==> src/rtl/evbox_out_pulser_if.sv <==
// Event-output bundle between the event-register block and the pin driver.
// The master side supplies requests and configuration; the slave (driver)
// returns the registered pin levels and per-channel busy flags.
interface evbox_out_pulser_if #(
  parameter int N  = 4,
  parameter int CW = 16
);
  logic [N-1:0]   data_out;
  logic [2*N-1:0] mode;
  logic [N-1:0]   polarity;
  logic [CW-1:0]  pulse_width;
  logic [N-1:0]   io_port;
  logic [N-1:0]   busy;

  modport master (
    output data_out, mode, polarity, pulse_width,
    input  io_port, busy
  );

  modport slave (
    input  data_out, mode, polarity, pulse_width,
    output io_port, busy
  );
endinterface

==> src/rtl/evbox_out_pulser.sv <==
// N-channel event output driver. Each channel drives its pin from data_out
// as a level, a one-shot pulse on rising edges, a one-shot pulse on any edge,
// or holds it inactive. Per-channel polarity is applied in the output register.
module evbox_out_pulser #(
  parameter int N         = 4,
  parameter int CW        = 16,
  parameter int RETRIGGER = 0
) (
  input  logic             clk,
  input  logic             reset_n,
  evbox_out_pulser_if.slave bus
);

  typedef enum logic {IDLE = 1'b0, PULSE = 1'b1} state_t;

  localparam logic [1:0] M_LEVEL = 2'b00;
  localparam logic [1:0] M_RISE  = 2'b01;
  localparam logic [1:0] M_EDGE  = 2'b10;

  // A zero width would never reach the cnt==1 exit, so it is promoted to one cycle.
  function automatic logic [CW-1:0] load_width(input logic [CW-1:0] pw);
    return (pw == '0) ? CW'(1) : pw;
  endfunction

  state_t         st      [N];
  state_t         st_nxt  [N];
  logic [CW-1:0]  cnt     [N];
  logic [CW-1:0]  cnt_nxt [N];
  logic [N-1:0]   hist;
  logic           primed;
  logic [2*N-1:0] mode_q;
  logic [N-1:0]   io_q;
  logic [N-1:0]   busy_q;

  logic [N-1:0]   rise;
  logic [N-1:0]   any_edge;
  logic [N-1:0]   mode_chg;
  logic [N-1:0]   trig;
  logic [N-1:0]   act;

  // Per-channel edge detection and trigger qualification under the current mode.
  for (genvar g = 0; g < N; g++) begin : g_edge
    assign rise[g]     = primed & bus.data_out[g] & ~hist[g];
    assign any_edge[g] = primed & (bus.data_out[g] ^ hist[g]);
    assign mode_chg[g] = (bus.mode[2*g +: 2] != mode_q[2*g +: 2]);
    assign trig[g]     = ((bus.mode[2*g +: 2] == M_RISE) & rise[g]) |
                         ((bus.mode[2*g +: 2] == M_EDGE) & any_edge[g]);
  end

  // Next-state, counter and active level; a mode change drops the channel back
  // to IDLE first so a coincident edge is judged under the new mode.
  always_comb begin
    for (int i = 0; i < N; i++) begin
      st_nxt[i]  = IDLE;
      cnt_nxt[i] = '0;
      act[i]     = 1'b0;
      if (trig[i] && (!(st[i] == PULSE && !mode_chg[i]) || (RETRIGGER != 0))) begin
        st_nxt[i]  = PULSE;
        cnt_nxt[i] = load_width(bus.pulse_width);
      end else if (st[i] == PULSE && !mode_chg[i] && cnt[i] != CW'(1)) begin
        st_nxt[i]  = PULSE;
        cnt_nxt[i] = cnt[i] - CW'(1);
      end
      case (bus.mode[2*i +: 2])
        M_LEVEL: act[i] = bus.data_out[i];
        M_RISE,
        M_EDGE:  act[i] = (st_nxt[i] == PULSE);
        default: act[i] = 1'b0;
      endcase
    end
  end

  // Channel state, edge history and registered pin/busy outputs.
  always_ff @(posedge clk or negedge reset_n) begin
    if (!reset_n) begin
      for (int i = 0; i < N; i++) begin
        st[i]  <= IDLE;
        cnt[i] <= '0;
      end
      hist   <= '0;
      primed <= 1'b0;
      mode_q <= '0;
      io_q   <= '0;
      busy_q <= '0;
    end else begin
      for (int i = 0; i < N; i++) begin
        st[i]     <= st_nxt[i];
        cnt[i]    <= cnt_nxt[i];
        busy_q[i] <= (st_nxt[i] == PULSE);
      end
      hist   <= bus.data_out;
      primed <= 1'b1;
      mode_q <= bus.mode;
      io_q   <= act ^ bus.polarity;
    end
  end

  assign bus.io_port = io_q;
  assign bus.busy    = busy_q;

endmodule
==> src/flat_wrapper.sv <==
// flat-port wrapper written by rule: the top's interface ports become plain ports
module evbox_out_pulser_flat 
#(
  parameter int N         = 4,
  parameter int CW        = 16,
  parameter int RETRIGGER = 0
)
  (clk, reset_n, bus_data_out, bus_mode, bus_polarity, bus_pulse_width, bus_io_port, bus_busy);
  evbox_out_pulser_if #(.N(N), .CW(CW)) bus_i ();
  input  logic clk;
  input  logic reset_n;
  input wire logic [$bits(bus_i.data_out)-1:0] bus_data_out;
  input wire logic [$bits(bus_i.mode)-1:0] bus_mode;
  input wire logic [$bits(bus_i.polarity)-1:0] bus_polarity;
  input wire logic [$bits(bus_i.pulse_width)-1:0] bus_pulse_width;
  output wire logic [$bits(bus_i.io_port)-1:0] bus_io_port;
  output wire logic [$bits(bus_i.busy)-1:0] bus_busy;
  assign bus_i.data_out = bus_data_out;
  assign bus_i.mode = bus_mode;
  assign bus_i.polarity = bus_polarity;
  assign bus_i.pulse_width = bus_pulse_width;
  assign bus_io_port = bus_i.io_port;
  assign bus_busy = bus_i.busy;
  evbox_out_pulser #(.N(N), .CW(CW), .RETRIGGER(RETRIGGER)) u_core (.clk(clk), .reset_n(reset_n), .bus(bus_i));
endmodule
==> config.mk <==
export PLATFORM = ihp-sg13g2
export DESIGN_NAME = evbox_out_pulser_flat
export DESIGN_NICKNAME = d
export VERILOG_FILES = /design/src/rtl/evbox_out_pulser_if.sv /design/src/rtl/evbox_out_pulser.sv /design/src/flat_wrapper.sv
export SDC_FILE = /design/constraint.sdc
export NUM_CORES = 1
export LEC_CHECK = 0
export BUFFER_PORTS_ARGS = -buffer_cell sg13g2_buf_2
export CAP_MARGIN = 20
export CORE_UTILIZATION = 53
export CTS_CLUSTER_DIAMETER = 80
export CTS_CLUSTER_SIZE = 7
export DETAILED_ROUTE_END_ITERATION = 7
export PLACE_DENSITY_LB_ADDON = 0.2
export SYNTH_ARGS = -nofsm -noshare
export SYNTH_HDL_FRONTEND = slang
export SYNTH_SLANG_ARGS = --single-unit
==> constraint.sdc <==
create_clock -name clk -period 1.2 [get_ports clk]
set_input_delay 0.06 -clock clk [delete_from_list [all_inputs] [get_ports clk]]
set_output_delay 0.06 -clock clk [all_outputs]
set_load 0.005 [all_outputs]
==> impl_metrics.py, run 1 <==
metrics = {
    "clock_network": {
        "cts.sinks": 85,
        "cts_tree": "done",
        "clk_pin_slew_ps": 30,
        "cts_buffer_depth": 2,
        "insertion_delay_ps": 330,
        "cts_made_buffers": 17,
        "root_buffer": "buf_4",
        "cts-htree-levels": 4,
    },
    "status": {
        "failed_checks": "fanout limit, setup timing",
        "outcome": "finished with violations",
    },
    "detailed_routing": {
        "drcViolationCount": 0,
        "ant_nets": 0,
        "drt_first_pass_iters": 4,
        "drt_iter0_markers": 221,
        "wirelength_mm": 15.58,
        "via_per_inst": 5.916,
        "vias": 3816,
        "routedWlPerCell_um": 24.16,
    },
    "yosys": {
        "synth_area_leaders": "dfrbpq_1 (53%), o21ai_1 (9.3%), xnor2_1 (7.5%)",
        "syn_inst": 449,
        "ys.flop_type": "dfrbpq_1",
        "netlist_top_cells_count": "dfrbpq_1 (85), o21ai_1 (81), nand2_1 (66)",
        "synth_top_area_share_pct": 52.54,
        "syn_nets": 483,
        "yosysUniqueCellTypes": 30,
        "netlist_area_mm2": 0.007925,
        "ys.warnings.count": 1,
        "synth_area_per_cell_um2": 17.65,
        "synthMostInstantiatedCell": "dfrbpq_1",
        "ys_ff_latch": 85,
        "yosysTopAreaCell": "dfrbpq_1",
        "yosysSeqAreaShare_pct": 52.54,
    },
    "worst_setup_path": {
        "end_kind": "flip-flop",
        "worstPathArrival_ps": 1460,
        "worstPathRequired_ps": 1420,
        "startpoint": "u_core.cnt[1]",
        "critical_path_class": "reg2reg",
        "worstPathMaxFanout": 3,
        "cp-start-kind": "flip-flop",
        "r2r_start": "u_core.cnt[1]",
    },
    "global_route": {
        "grt_max_degree": 17,
        "antenna_found_initial": 0,
        "overflow": 0,
        "grt_use_total_pct": 8.740,
        "first_global_vias": 3791,
        "grt_pass1_wl_mm": 24.39,
    },
    "worst_hold_path": {
        "min_from": "bus_pulse_width[0]",
        "min_path_type": "in2reg",
    },
    "timing": {
        "hold_viol_final": 0,
        "grt_setup_unrepaired": "yes",
        "period_minus_slack_ps": 1240,
        "relSlewSlack_pct": 90.51,
        "fin_hold_ws_ps": 120.0,
        "worst_slew_pin_slew_ps": 237.9,
        "fmax_ghz": 0.8066,
        "fin_ws_ps": -39.73,
        "skew_ps": 3.255,
        "drv_fanout": 1,
        "setup_viol_count_final": 4,
        "fin_crit_sh_pct": 103.3,
        "slew_violations": 0,
    },
    "placed_design": {
        "placed_cells": 559,
        "hpwl_mm": 11.03,
        "io_buffers": 41,
        "pre_cts_slack_ps": -36.27,
        "gp_congestion": 0.4725,
    },
    "final_layout": {
        "n_antenna_cell": 0,
        "drive_above_1_share_pct": 19.07,
        "num-fill-cells": 657,
        "instances_no_fill": 645,
        "syn2layout_area_growth_pct": 27.52,
        "fin_nets": 670,
        "utilization_pct": 70.74,
    },
    "power_and_ir_drop": {
        "power.leakage_nw": 333.5,
        "p_total_w": 0.007017,
        "powerDensity_mw_per_mm2": 694.3,
        "ir_drop_v": 0.01321,
    },
    "floorplanning": {
        "pin_count": 42,
        "die_w_um": 157.3,
        "core_mm2": 0.01429,
        "initial_utilization_pct": 55.47,
        "dieArea_mm2": 0.02474,
        "dieHeight_um": 157.3,
        "rows": 31,
        "taps": 0,
    },
    "job": {
        "cap_violations": 0,
    },
}
## stage by stage
step,TNS [ps],area (µm²)
3_3_place_gp,-1.502,8767
2_1_floorplan,0,7925
4_1_cts,-11.60,9800
5_1_grt,-1655,10110
3_5_place_dp,-175.5,8767
6_report,-83.18,10110
## layer usage
metal / up-vias / GRT usage (%) / wire (µm)
Metal4: 4 / 0.2204 / 451
Metal3: 87 / 13.33 / 6392
Metal2: 1726 / 22.43 / 8701
Metal1: 1999 / - / -
Metal5: - / 0 / 36
## path summary, 6_finish.rpt
check | end | slack [ps] | depth (start not counted)
min in group asynchronous | u_core.cnt[12] | 350 | 2
worst min register to register | u_core.cnt[16] | 330 | 1
max in group asynchronous | u_core.mode_q[2] | 400 | 4
worst max-delay path | u_core.cnt[7] | -40 | 8
worst min-delay path | u_core.cnt[32] | 120 | 4
worst max register to register | u_core.cnt[7] | -40 | 8
## layout make-up
class                           count  area, µm²  area share, %
Clock inverter                     11      59.88         0.5925
Clock buffer                       17      391.9          3.878
Inverter                            3      16.33         0.1616
Tie cell                            1      7.258        0.07181
Timing Repair Buffer              187       1820          18.01
Sequential cell                    85       4179          41.35
Multi-Input combinational cell    341       3632          35.94
## kinds of logic (layout without fill, tap and decap cells)
kind of cell	Yosys count	after routing	share of synthesized area (%)
buffers and inverters	22	218	2.747
AND/OR/NAND/NOR	186	186	22.41
other	1	1	0.09158
flip-flops	85	85	52.54
XOR/XNOR	59	59	10.81
AO/OA/AOI/OAI	96	96	11.40
## sequential cells by signal, summed over array words and instances, names as in the netlist
name	cells
u_core.cnt	64
u_core.mode_q	8
u_core.bus.busy	4
u_core.bus.io_port	4
u_core.hist	4
u_core.primed	1
## report_power, final
group / internal (W) / switching (W)
sequential: 0.00401 / 0.0000671
combinational: 0.000571 / 0.000582
clock: 0.00103 / 0.000752
total: 0.00562 / 0.00140
## repair_timing
item / CTS / global route
endpoints found under the hold margin: 77 / 0
setup buffers: 4 / 22
resized for setup: 7 / 28
endpoints found under the setup margin: 15 / 57
hold buffers: 32 / 0
pin swaps: 3 / 37
## critical path: stages (launching register included)
cell and delay, ps:
dfrbpq_2 190, buf_8 70, nor4_2 180, buf_1 130
nor2b_2 130, nand2b_1 110, o21ai_1 120, a21oi_1 80
a21o_1 110
## cell usage in the layout (no fill, tap or decap)
cell and n:
buf_2 60, buf_4 3, nand2_2 5, dfrbpq_2 8
nor2b_1 30, and3_1 4, nor2b_2 4, buf_1 90
buf_8 19, and2_1 2, nand3_1 5, nand3b_1 5
dfrbpq_1 77, nand4_1 4, inv_1 14, a21o_1 4
nor2_1 12, o21ai_1 81, nand2_1 63, nor3_1 8
a22oi_1 7, nor3_2 12, nor4_1 8, xnor2_1 41
nand2b_1 11, a221oi_1 1, dlygate4sd3_1 32, xor2_1 18
a21oi_2 1, nor4_2 11, tiehi 1, or4_1 2
a21oi_1 2
No activity file was read; power rests on OpenSTA's default activity.
==> run 2: changes to the inputs <==
==> constraint.sdc (replaced) <==
create_clock -name clk -period 1.2 [get_ports clk]
set_input_delay 0.12 -clock clk [delete_from_list [all_inputs] [get_ports clk]]
set_output_delay 0.12 -clock clk [all_outputs]
set_load 0.005 [all_outputs]
==> run 2 against run 1 <==
  * The run still ends with fanout limit, setup timing unresolved
  * Power grew 1.1%
  * Critical path depth shrank 1
  * Sequential cell count did not move
  * Wire length is 4.0% higher
  * Count of clock-buffer cells in the layout did not move
  * Via count rose by 1.3%
  * Worst setup slack got worse by 6.4 ps
  * Clock skew about the same
  * Cell count is 1.1% higher
  * Die area did not move
  * Utilization rose by 1.5 points
  * Sequential share of layout area decreased by 0.78 points
  * Critical path type unchanged
==> impl_metrics.py, run 2 (synthesis gave the netlist of run 1 again) <==
metrics = {
    "detailed_routing": {
        "wirelength_mm": 16.21,
        "routedWlPerCell_um": 24.85,
        "drcViolationCount": 0,
        "drt_first_pass_iters": 4,
        "ant_nets": 0,
        "vias": 3865,
        "drt_iter0_markers": 230,
        "via_per_inst": 5.928,
    },
    "global_route": {
        "first_global_vias": 3819,
        "grt_max_degree": 17,
        "grt_pass1_wl_mm": 24.44,
        "grt_use_total_pct": 8.861,
        "overflow": 0,
        "antenna_found_initial": 0,
    },
    "timing": {
        "worst_slew_pin_slew_ps": 252.2,
        "fin_crit_sh_pct": 103.8,
        "fmax_ghz": 0.8025,
        "skew_ps": 2.776,
        "drv_fanout": 1,
        "grt_setup_unrepaired": "yes",
        "period_minus_slack_ps": 1246,
        "slew_violations": 0,
        "setup_viol_count_final": 3,
        "fin_ws_ps": -46.17,
        "relSlewSlack_pct": 89.94,
        "hold_viol_final": 0,
    },
    "final_layout": {
        "fin_nets": 677,
        "layout_common_cells": "buf_1 (91), o21ai_1 (81), dfrbpq_1 (74), nand2_1 (63), buf_2 (58)",
        "regMostFlops": "u_core.cnt",
        "mostFrequentLayoutCell": "buf_1",
        "regArea_mm2": 0.004184,
        "largest_registers": "u_core.cnt x64, u_core.mode_q x8",
        "drive_above_1_share_pct": 21.78,
        "syn2layout_area_growth_pct": 30.15,
        "num-fill-cells": 643,
        "largest_reg_flops": 64,
        "multi_input_area_mm2": 0.003680,
        "n_antenna_cell": 0,
        "final_area_mm2": 0.01031,
    },
    "clock_network": {
        "cts_made_buffers": 17,
        "cts_buffer_depth": 2,
        "cts.sinks": 85,
        "insertion_delay_ps": 340,
        "clk_pin_slew_ps": 40,
        "cts-htree-levels": 4,
        "root_buffer": "buf_4",
        "cts_tree": "done",
    },
    "power_and_ir_drop": {
        "power.leakage_nw": 324.3,
        "powerDensity_mw_per_mm2": 687.9,
        "ir_drop_v": 0.01544,
    },
    "worst_setup_path": {
        "cp_top_family": "simple AND/OR/NAND/NOR gates",
        "cp-start-kind": "flip-flop",
        "slowest_stage": "or4_1",
        "worstPathMaxFanout": 4,
        "worstPathRequired_ps": 1400,
        "crit_chain": "or4_1, buf_4, nor4_2, nand2b_1, buf_1, xor2_1, o21ai_1",
        "worstPathArrival_ps": 1450,
        "critPathBufInv": 2,
        "reg2reg_setup_slack_ps": -50,
        "max_stage_delay_ps": 230,
        "end_kind": "flip-flop",
        "critical_path_class": "reg2reg",
    },
    "placed_design": {
        "gp_congestion": 0.4727,
        "placed_area_mm2": 0.008840,
        "io_buffers": 41,
        "hpwl_mm": 11.43,
        "pre_cts_slack_ps": -48.14,
    },
    "floorplanning": {
        "core_mm2": 0.01429,
        "dieArea_mm2": 0.02474,
        "initial_utilization_pct": 55.47,
        "dieHeight_um": 157.3,
        "die_w_um": 157.3,
        "rows": 31,
        "pin_count": 42,
        "taps": 0,
    },
    "status": {
        "failed_checks": "fanout limit, setup timing",
        "outcome": "finished with violations",
    },
    "worst_hold_path": {
        "min_path_type": "in2async",
    },
    "job": {
        "cap_violations": 0,
    },
}
[run 2: worst register-to-register path: cells and delay by family, from the launching register on]
kind | cells | stage delay (ps)
AND/OR/NAND/NOR | 3 | 500
XOR/XNOR | 1 | 100
flip-flops | 1 | 200
buffers and inverters | 2 | 200
AO/OA/AOI/OAI | 1 | 110
[run 2: power by group]
part / total (W) / internal (W) / switching, W
registers: 0.00408 / 0.00401 / 0.0000691
logic: 0.00123 / 0.000632 / 0.000602
clock network: 0.00178 / 0.00103 / 0.000747
total: 0.00710 / 0.00568 / 0.00142
[run 2: timing repair]
| item | 4_1_cts | 5_1_grt |
|---|---|---|
| resized for setup | 4 | 54 |
| hold endpoints to repair | 31 | 8 |
| pin swaps | 5 | 42 |
| setup buffers | 1 | 31 |
| endpoints found under the setup margin | 16 | 53 |
| hold buffers | 23 | 7 |
[run 2: cell type report]
type	count	share of cell area, %
clock inverter	11	0.5805
clock buffer	17	3.799
multi-input combinational	341	35.67
inverter	3	0.1583
timing repair buffer	194	19.16
tie	1	0.07036
sequential	85	40.56
[run 2: per-layer routing]
| layer | track usage, % | routed length (µm) | vias to the layer above |
|---|---|---|---|
| Metal5 | 0 | 17 | - |
| Metal4 | 0 | 813 | 3 |
| Metal3 | 13.42 | 6584 | 116 |
| Metal2 | 23.09 | 8789 | 1736 |
| Metal1 | - | - | 2010 |
[run 2: worst paths after layout]
path / cells past startpoint / startpoint / to
min: 1 / reset_n / u_core.cnt[57]
min in group clk: 4 / bus_pulse_width[6] / u_core.cnt[54]
max: 7 / u_core.cnt[18] / u_core.cnt[24]
min reg2reg: 2 / u_core.bus.busy[2] / u_core.cnt[16]
max reg2reg: 7 / u_core.cnt[18] / u_core.cnt[24]
max in group asynchronous: 3 / reset_n / u_core.cnt[32]
[run 2: stage by stage]
step	hold WS, ps	power (W)	TNS [ps]	util, %	instances
after floorplan	152.2	0.004747	0	-	449
after global placement	229.0	0.005083	0	61.87	562
after detailed placement	229.1	0.005112	-282.9	61.87	562
after CTS	1.887	0.006950	-1.863	67.92	614
after global routing	13.27	0.007377	-1367	72.20	652
final	30.50	0.007096	-101.9	72.20	652
==> run 3: changes to the inputs <==
--- a/config.mk
+++ b/config.mk
@@ -5,9 +5,10 @@
 export SDC_FILE = /design/constraint.sdc
 export NUM_CORES = 1
 export LEC_CHECK = 0
+export ABC_AREA = 1
 export BUFFER_PORTS_ARGS = -buffer_cell sg13g2_buf_2
 export CAP_MARGIN = 20
-export CORE_UTILIZATION = 53
+export CORE_UTILIZATION = 54
 export CTS_CLUSTER_DIAMETER = 80
 export CTS_CLUSTER_SIZE = 7
 export DETAILED_ROUTE_END_ITERATION = 7
==> run 3 against run 2 <==
  * The run ends with fanout limit unresolved
  * Sequential share of layout area is 1.3 points higher
  * Sequential cell count stayed put
  * Utilization is 5.0 points lower
  * Maximum frequency is 7.2% higher
  * Non-clock buffer count is 59 lower
  * Sequential power hardly changed
  * First-iteration DRC count is 11% higher
  * Worst setup slack better by 84 ps
  * Synthesized area is 2.7% higher
  * Register-to-register slack better by 96 ps
  * Die area is 0.64% higher
  * Clock power hardly changed
==> impl_metrics.py, run 3 <==
metrics = {
    "status": {
        "outcome": "finished with violations",
        "failed_checks": "fanout limit",
    },
    "floorplanning": {
        "dieArea_mm2": 0.02490,
        "pin_count": 42,
        "rows": 32,
        "initial_utilization_pct": 54.99,
        "die_w_um": 157.8,
        "core_mm2": 0.01481,
        "taps": 0,
        "dieHeight_um": 157.8,
    },
    "detailed_routing": {
        "drcViolationCount": 0,
        "routedWlPerCell_um": 22.67,
        "wirelength_mm": 16.32,
        "via_per_inst": 5.901,
        "vias": 4249,
        "ant_nets": 0,
        "drt_iter0_markers": 255,
        "drt_first_pass_iters": 5,
    },
    "timing": {
        "setup_viol_count_final": 0,
        "worst_slew_pin_slew_ps": 257.3,
        "fmax_ghz": 0.8602,
        "relSlewSlack_pct": 89.74,
        "fin_crit_sh_pct": 96.88,
        "skew_ps": 3.969,
        "fin_setup_tns_ps": 0,
        "grt_setup_unrepaired": "yes",
        "drv_fanout": 1,
        "period_minus_slack_ps": 1163,
        "slew_violations": 0,
        "hold_viol_final": 0,
    },
    "yosys": {
        "synth-compound-area-share_pct": 12.03,
        "synthXorXnorAreaFrac_pct": 3.922,
        "synth_top_area_share_pct": 51.15,
        "ys_ff_latch": 85,
        "synth_area_per_cell_um2": 14.38,
        "synthMostInstantiatedCell": "nand2_1",
        "ys.flop_type": "dfrbpq_1",
        "syn_nets": 600,
        "yosysSeqAreaShare_pct": 51.15,
        "yosysTopAreaCell": "dfrbpq_1",
        "yosys.area_share.simple_pct": 26.30,
        "ys.warnings.count": 1,
        "synth_mux_area_share_pct": 0,
        "synth_comb_area_leader": "simple AND/OR/NAND/NOR gates",
        "netlist_area_mm2": 0.008141,
        "syn_inst": 566,
        "synth_area_leaders": "dfrbpq_1 (51%), nand2_1 (10%), o21ai_1 (9.5%)",
        "yosysUniqueCellTypes": 27,
        "netlist_top_cells_count": "nand2_1 (114), dfrbpq_1 (85), o21ai_1 (85)",
    },
    "clock_network": {
        "clk_pin_slew_ps": 40,
        "cts_buffer_depth": 2,
        "cts_tree": "done",
        "cts-htree-levels": 4,
        "root_buffer": "buf_4",
        "cts_made_buffers": 17,
        "insertion_delay_ps": 340,
        "cts.sinks": 85,
    },
    "final_layout": {
        "layout_common_cells": "nand2_1 (108), inv_1 (88), o21ai_1 (85), dfrbpq_1 (83), buf_1 (59)",
        "regMostFlops": "u_core.cnt",
        "largest_registers": "u_core.cnt x64, u_core.mode_q x8",
        "instances_no_fill": 720,
        "fin_nets": 745,
        "mostFrequentLayoutCell": "nand2_1",
        "syn2layout_area_growth_pct": 22.26,
        "final_area_mm2": 0.009954,
        "largest_reg_flops": 64,
        "drive_above_1_share_pct": 13.89,
        "n_antenna_cell": 0,
    },
    "global_route": {
        "overflow": 0,
        "grt_use_total_pct": 9.098,
        "grt_max_degree": 17,
        "antenna_found_initial": 0,
        "first_global_vias": 4187,
        "grt_pass1_wl_mm": 25.62,
    },
    "worst_setup_path": {
        "cp-start-kind": "input port",
        "worstPathArrival_ps": 1370,
        "end_kind": "flip-flop",
        "ff2ff_path_depth": 9,
        "worstPathRequired_ps": 1400,
        "reg2reg_setup_slack_ps": 50,
        "worstPathMaxFanout": 6,
        "r2r_start": "u_core.cnt[0]",
        "rr_endpoint": "u_core.cnt[15]",
        "critical_path_class": "in2reg",
    },
    "placed_design": {
        "hpwl_mm": 12.19,
        "gp_congestion": 0.4959,
        "io_buffers": 41,
        "placed_area_mm2": 0.008892,
        "placed_cells": 658,
    },
    "power_and_ir_drop": {
        "powerDensity_mw_per_mm2": 703.8,
        "power.leakage_nw": 362.3,
        "p_total_w": 0.007005,
        "ir_drop_v": 0.01022,
    },
    "worst_hold_path": {
        "min_from": "bus_pulse_width[14]",
        "hold_path_depth": 3,
        "min_path_type": "in2reg",
        "min_to": "u_core.cnt[62]",
    },
    "job": {
        "cap_violations": 0,
    },
}
[run 3: repair_timing]
action                     CTS  global route
hold buffers                25             0
hold endpoints to repair    29             0
setup endpoints to repair    0            52
setup buffers                0             9
gates resized for setup      0            30
[run 3: power breakdown]
group,internal [W],switching [W]
Clock,0.00103,0.000757
Combinational,0.000466,0.000640
Sequential,0.00404,0.0000701
[run 3: worst max-delay path by stage]
stage | endpoint | depth (start not counted) | start | slack [ps]
3_3_place_gp | u_core.cnt[25] | 10 | bus_mode[4] | 50
2_1_floorplan | u_core.cnt[46] | 6 | u_core.cnt[32] | 100
3_5_place_dp | u_core.cnt[11] | 10 | u_core.cnt[0] | 20
6_report | u_core.cnt[9] | 9 | bus_mode[7] | 40
5_1_grt | u_core.cnt[61] | 9 | u_core.cnt[49] | -40
4_1_cts | u_core.cnt[11] | 10 | u_core.cnt[0] | 10
[run 3: cells by family (layout without fill, tap and decap cells)]
group | count (synthesis) | count (layout)
buf+inv | 90 | 244
other cells | 1 | 1
simple gates | 262 | 262
compound gates | 106 | 106
xor+xnor | 22 | 22
flops | 85 | 85
[run 3: through the flow]
step | hold WS, ps | utilization (%) | worst slack [ps]
2_1_floorplan | 152.2 | - | 98.91
3_3_place_gp | 230.5 | 60.06 | 54.68
3_5_place_dp | 232.1 | 60.06 | 18.14
4_1_cts | 43.19 | 65.87 | 10.78
5_1_grt | 50.56 | 67.23 | -44.83
6_report | 51.90 | 67.23 | 37.43
[run 3: area by class of cell]
| cell class | count | area, µm² |
|---|---|---|
| fill | 752 | 4852 |
| sequential | 85 | 4168 |
| multi-input combinational | 390 | 3524 |
| timing repair buffer | 135 | 1355 |
| inverter | 81 | 448.2 |
| clock buffer | 17 | 391.9 |
| clock inverter | 11 | 59.88 |
| tie | 1 | 7.258 |
[run 3: worst max-delay path, cell delays in order]
cell and delay [ps]:
dlygate4sd3_1 350, buf_2 100, xnor2_1 100, nand4_1 180
nand2b_2 170, inv_1 100, buf_4 140, o21ai_1 60
o21ai_1 60
[run 3: metal layers]
metal / routed length [µm] / GRT usage, % / up-vias
Metal1: - / - / 2187
Metal2: 8761 / 23.40 / 1927
Metal3: 6878 / 13.93 / 133
Metal4: 677 / 0.1287 / 2
Metal5: 2 / 0 / -
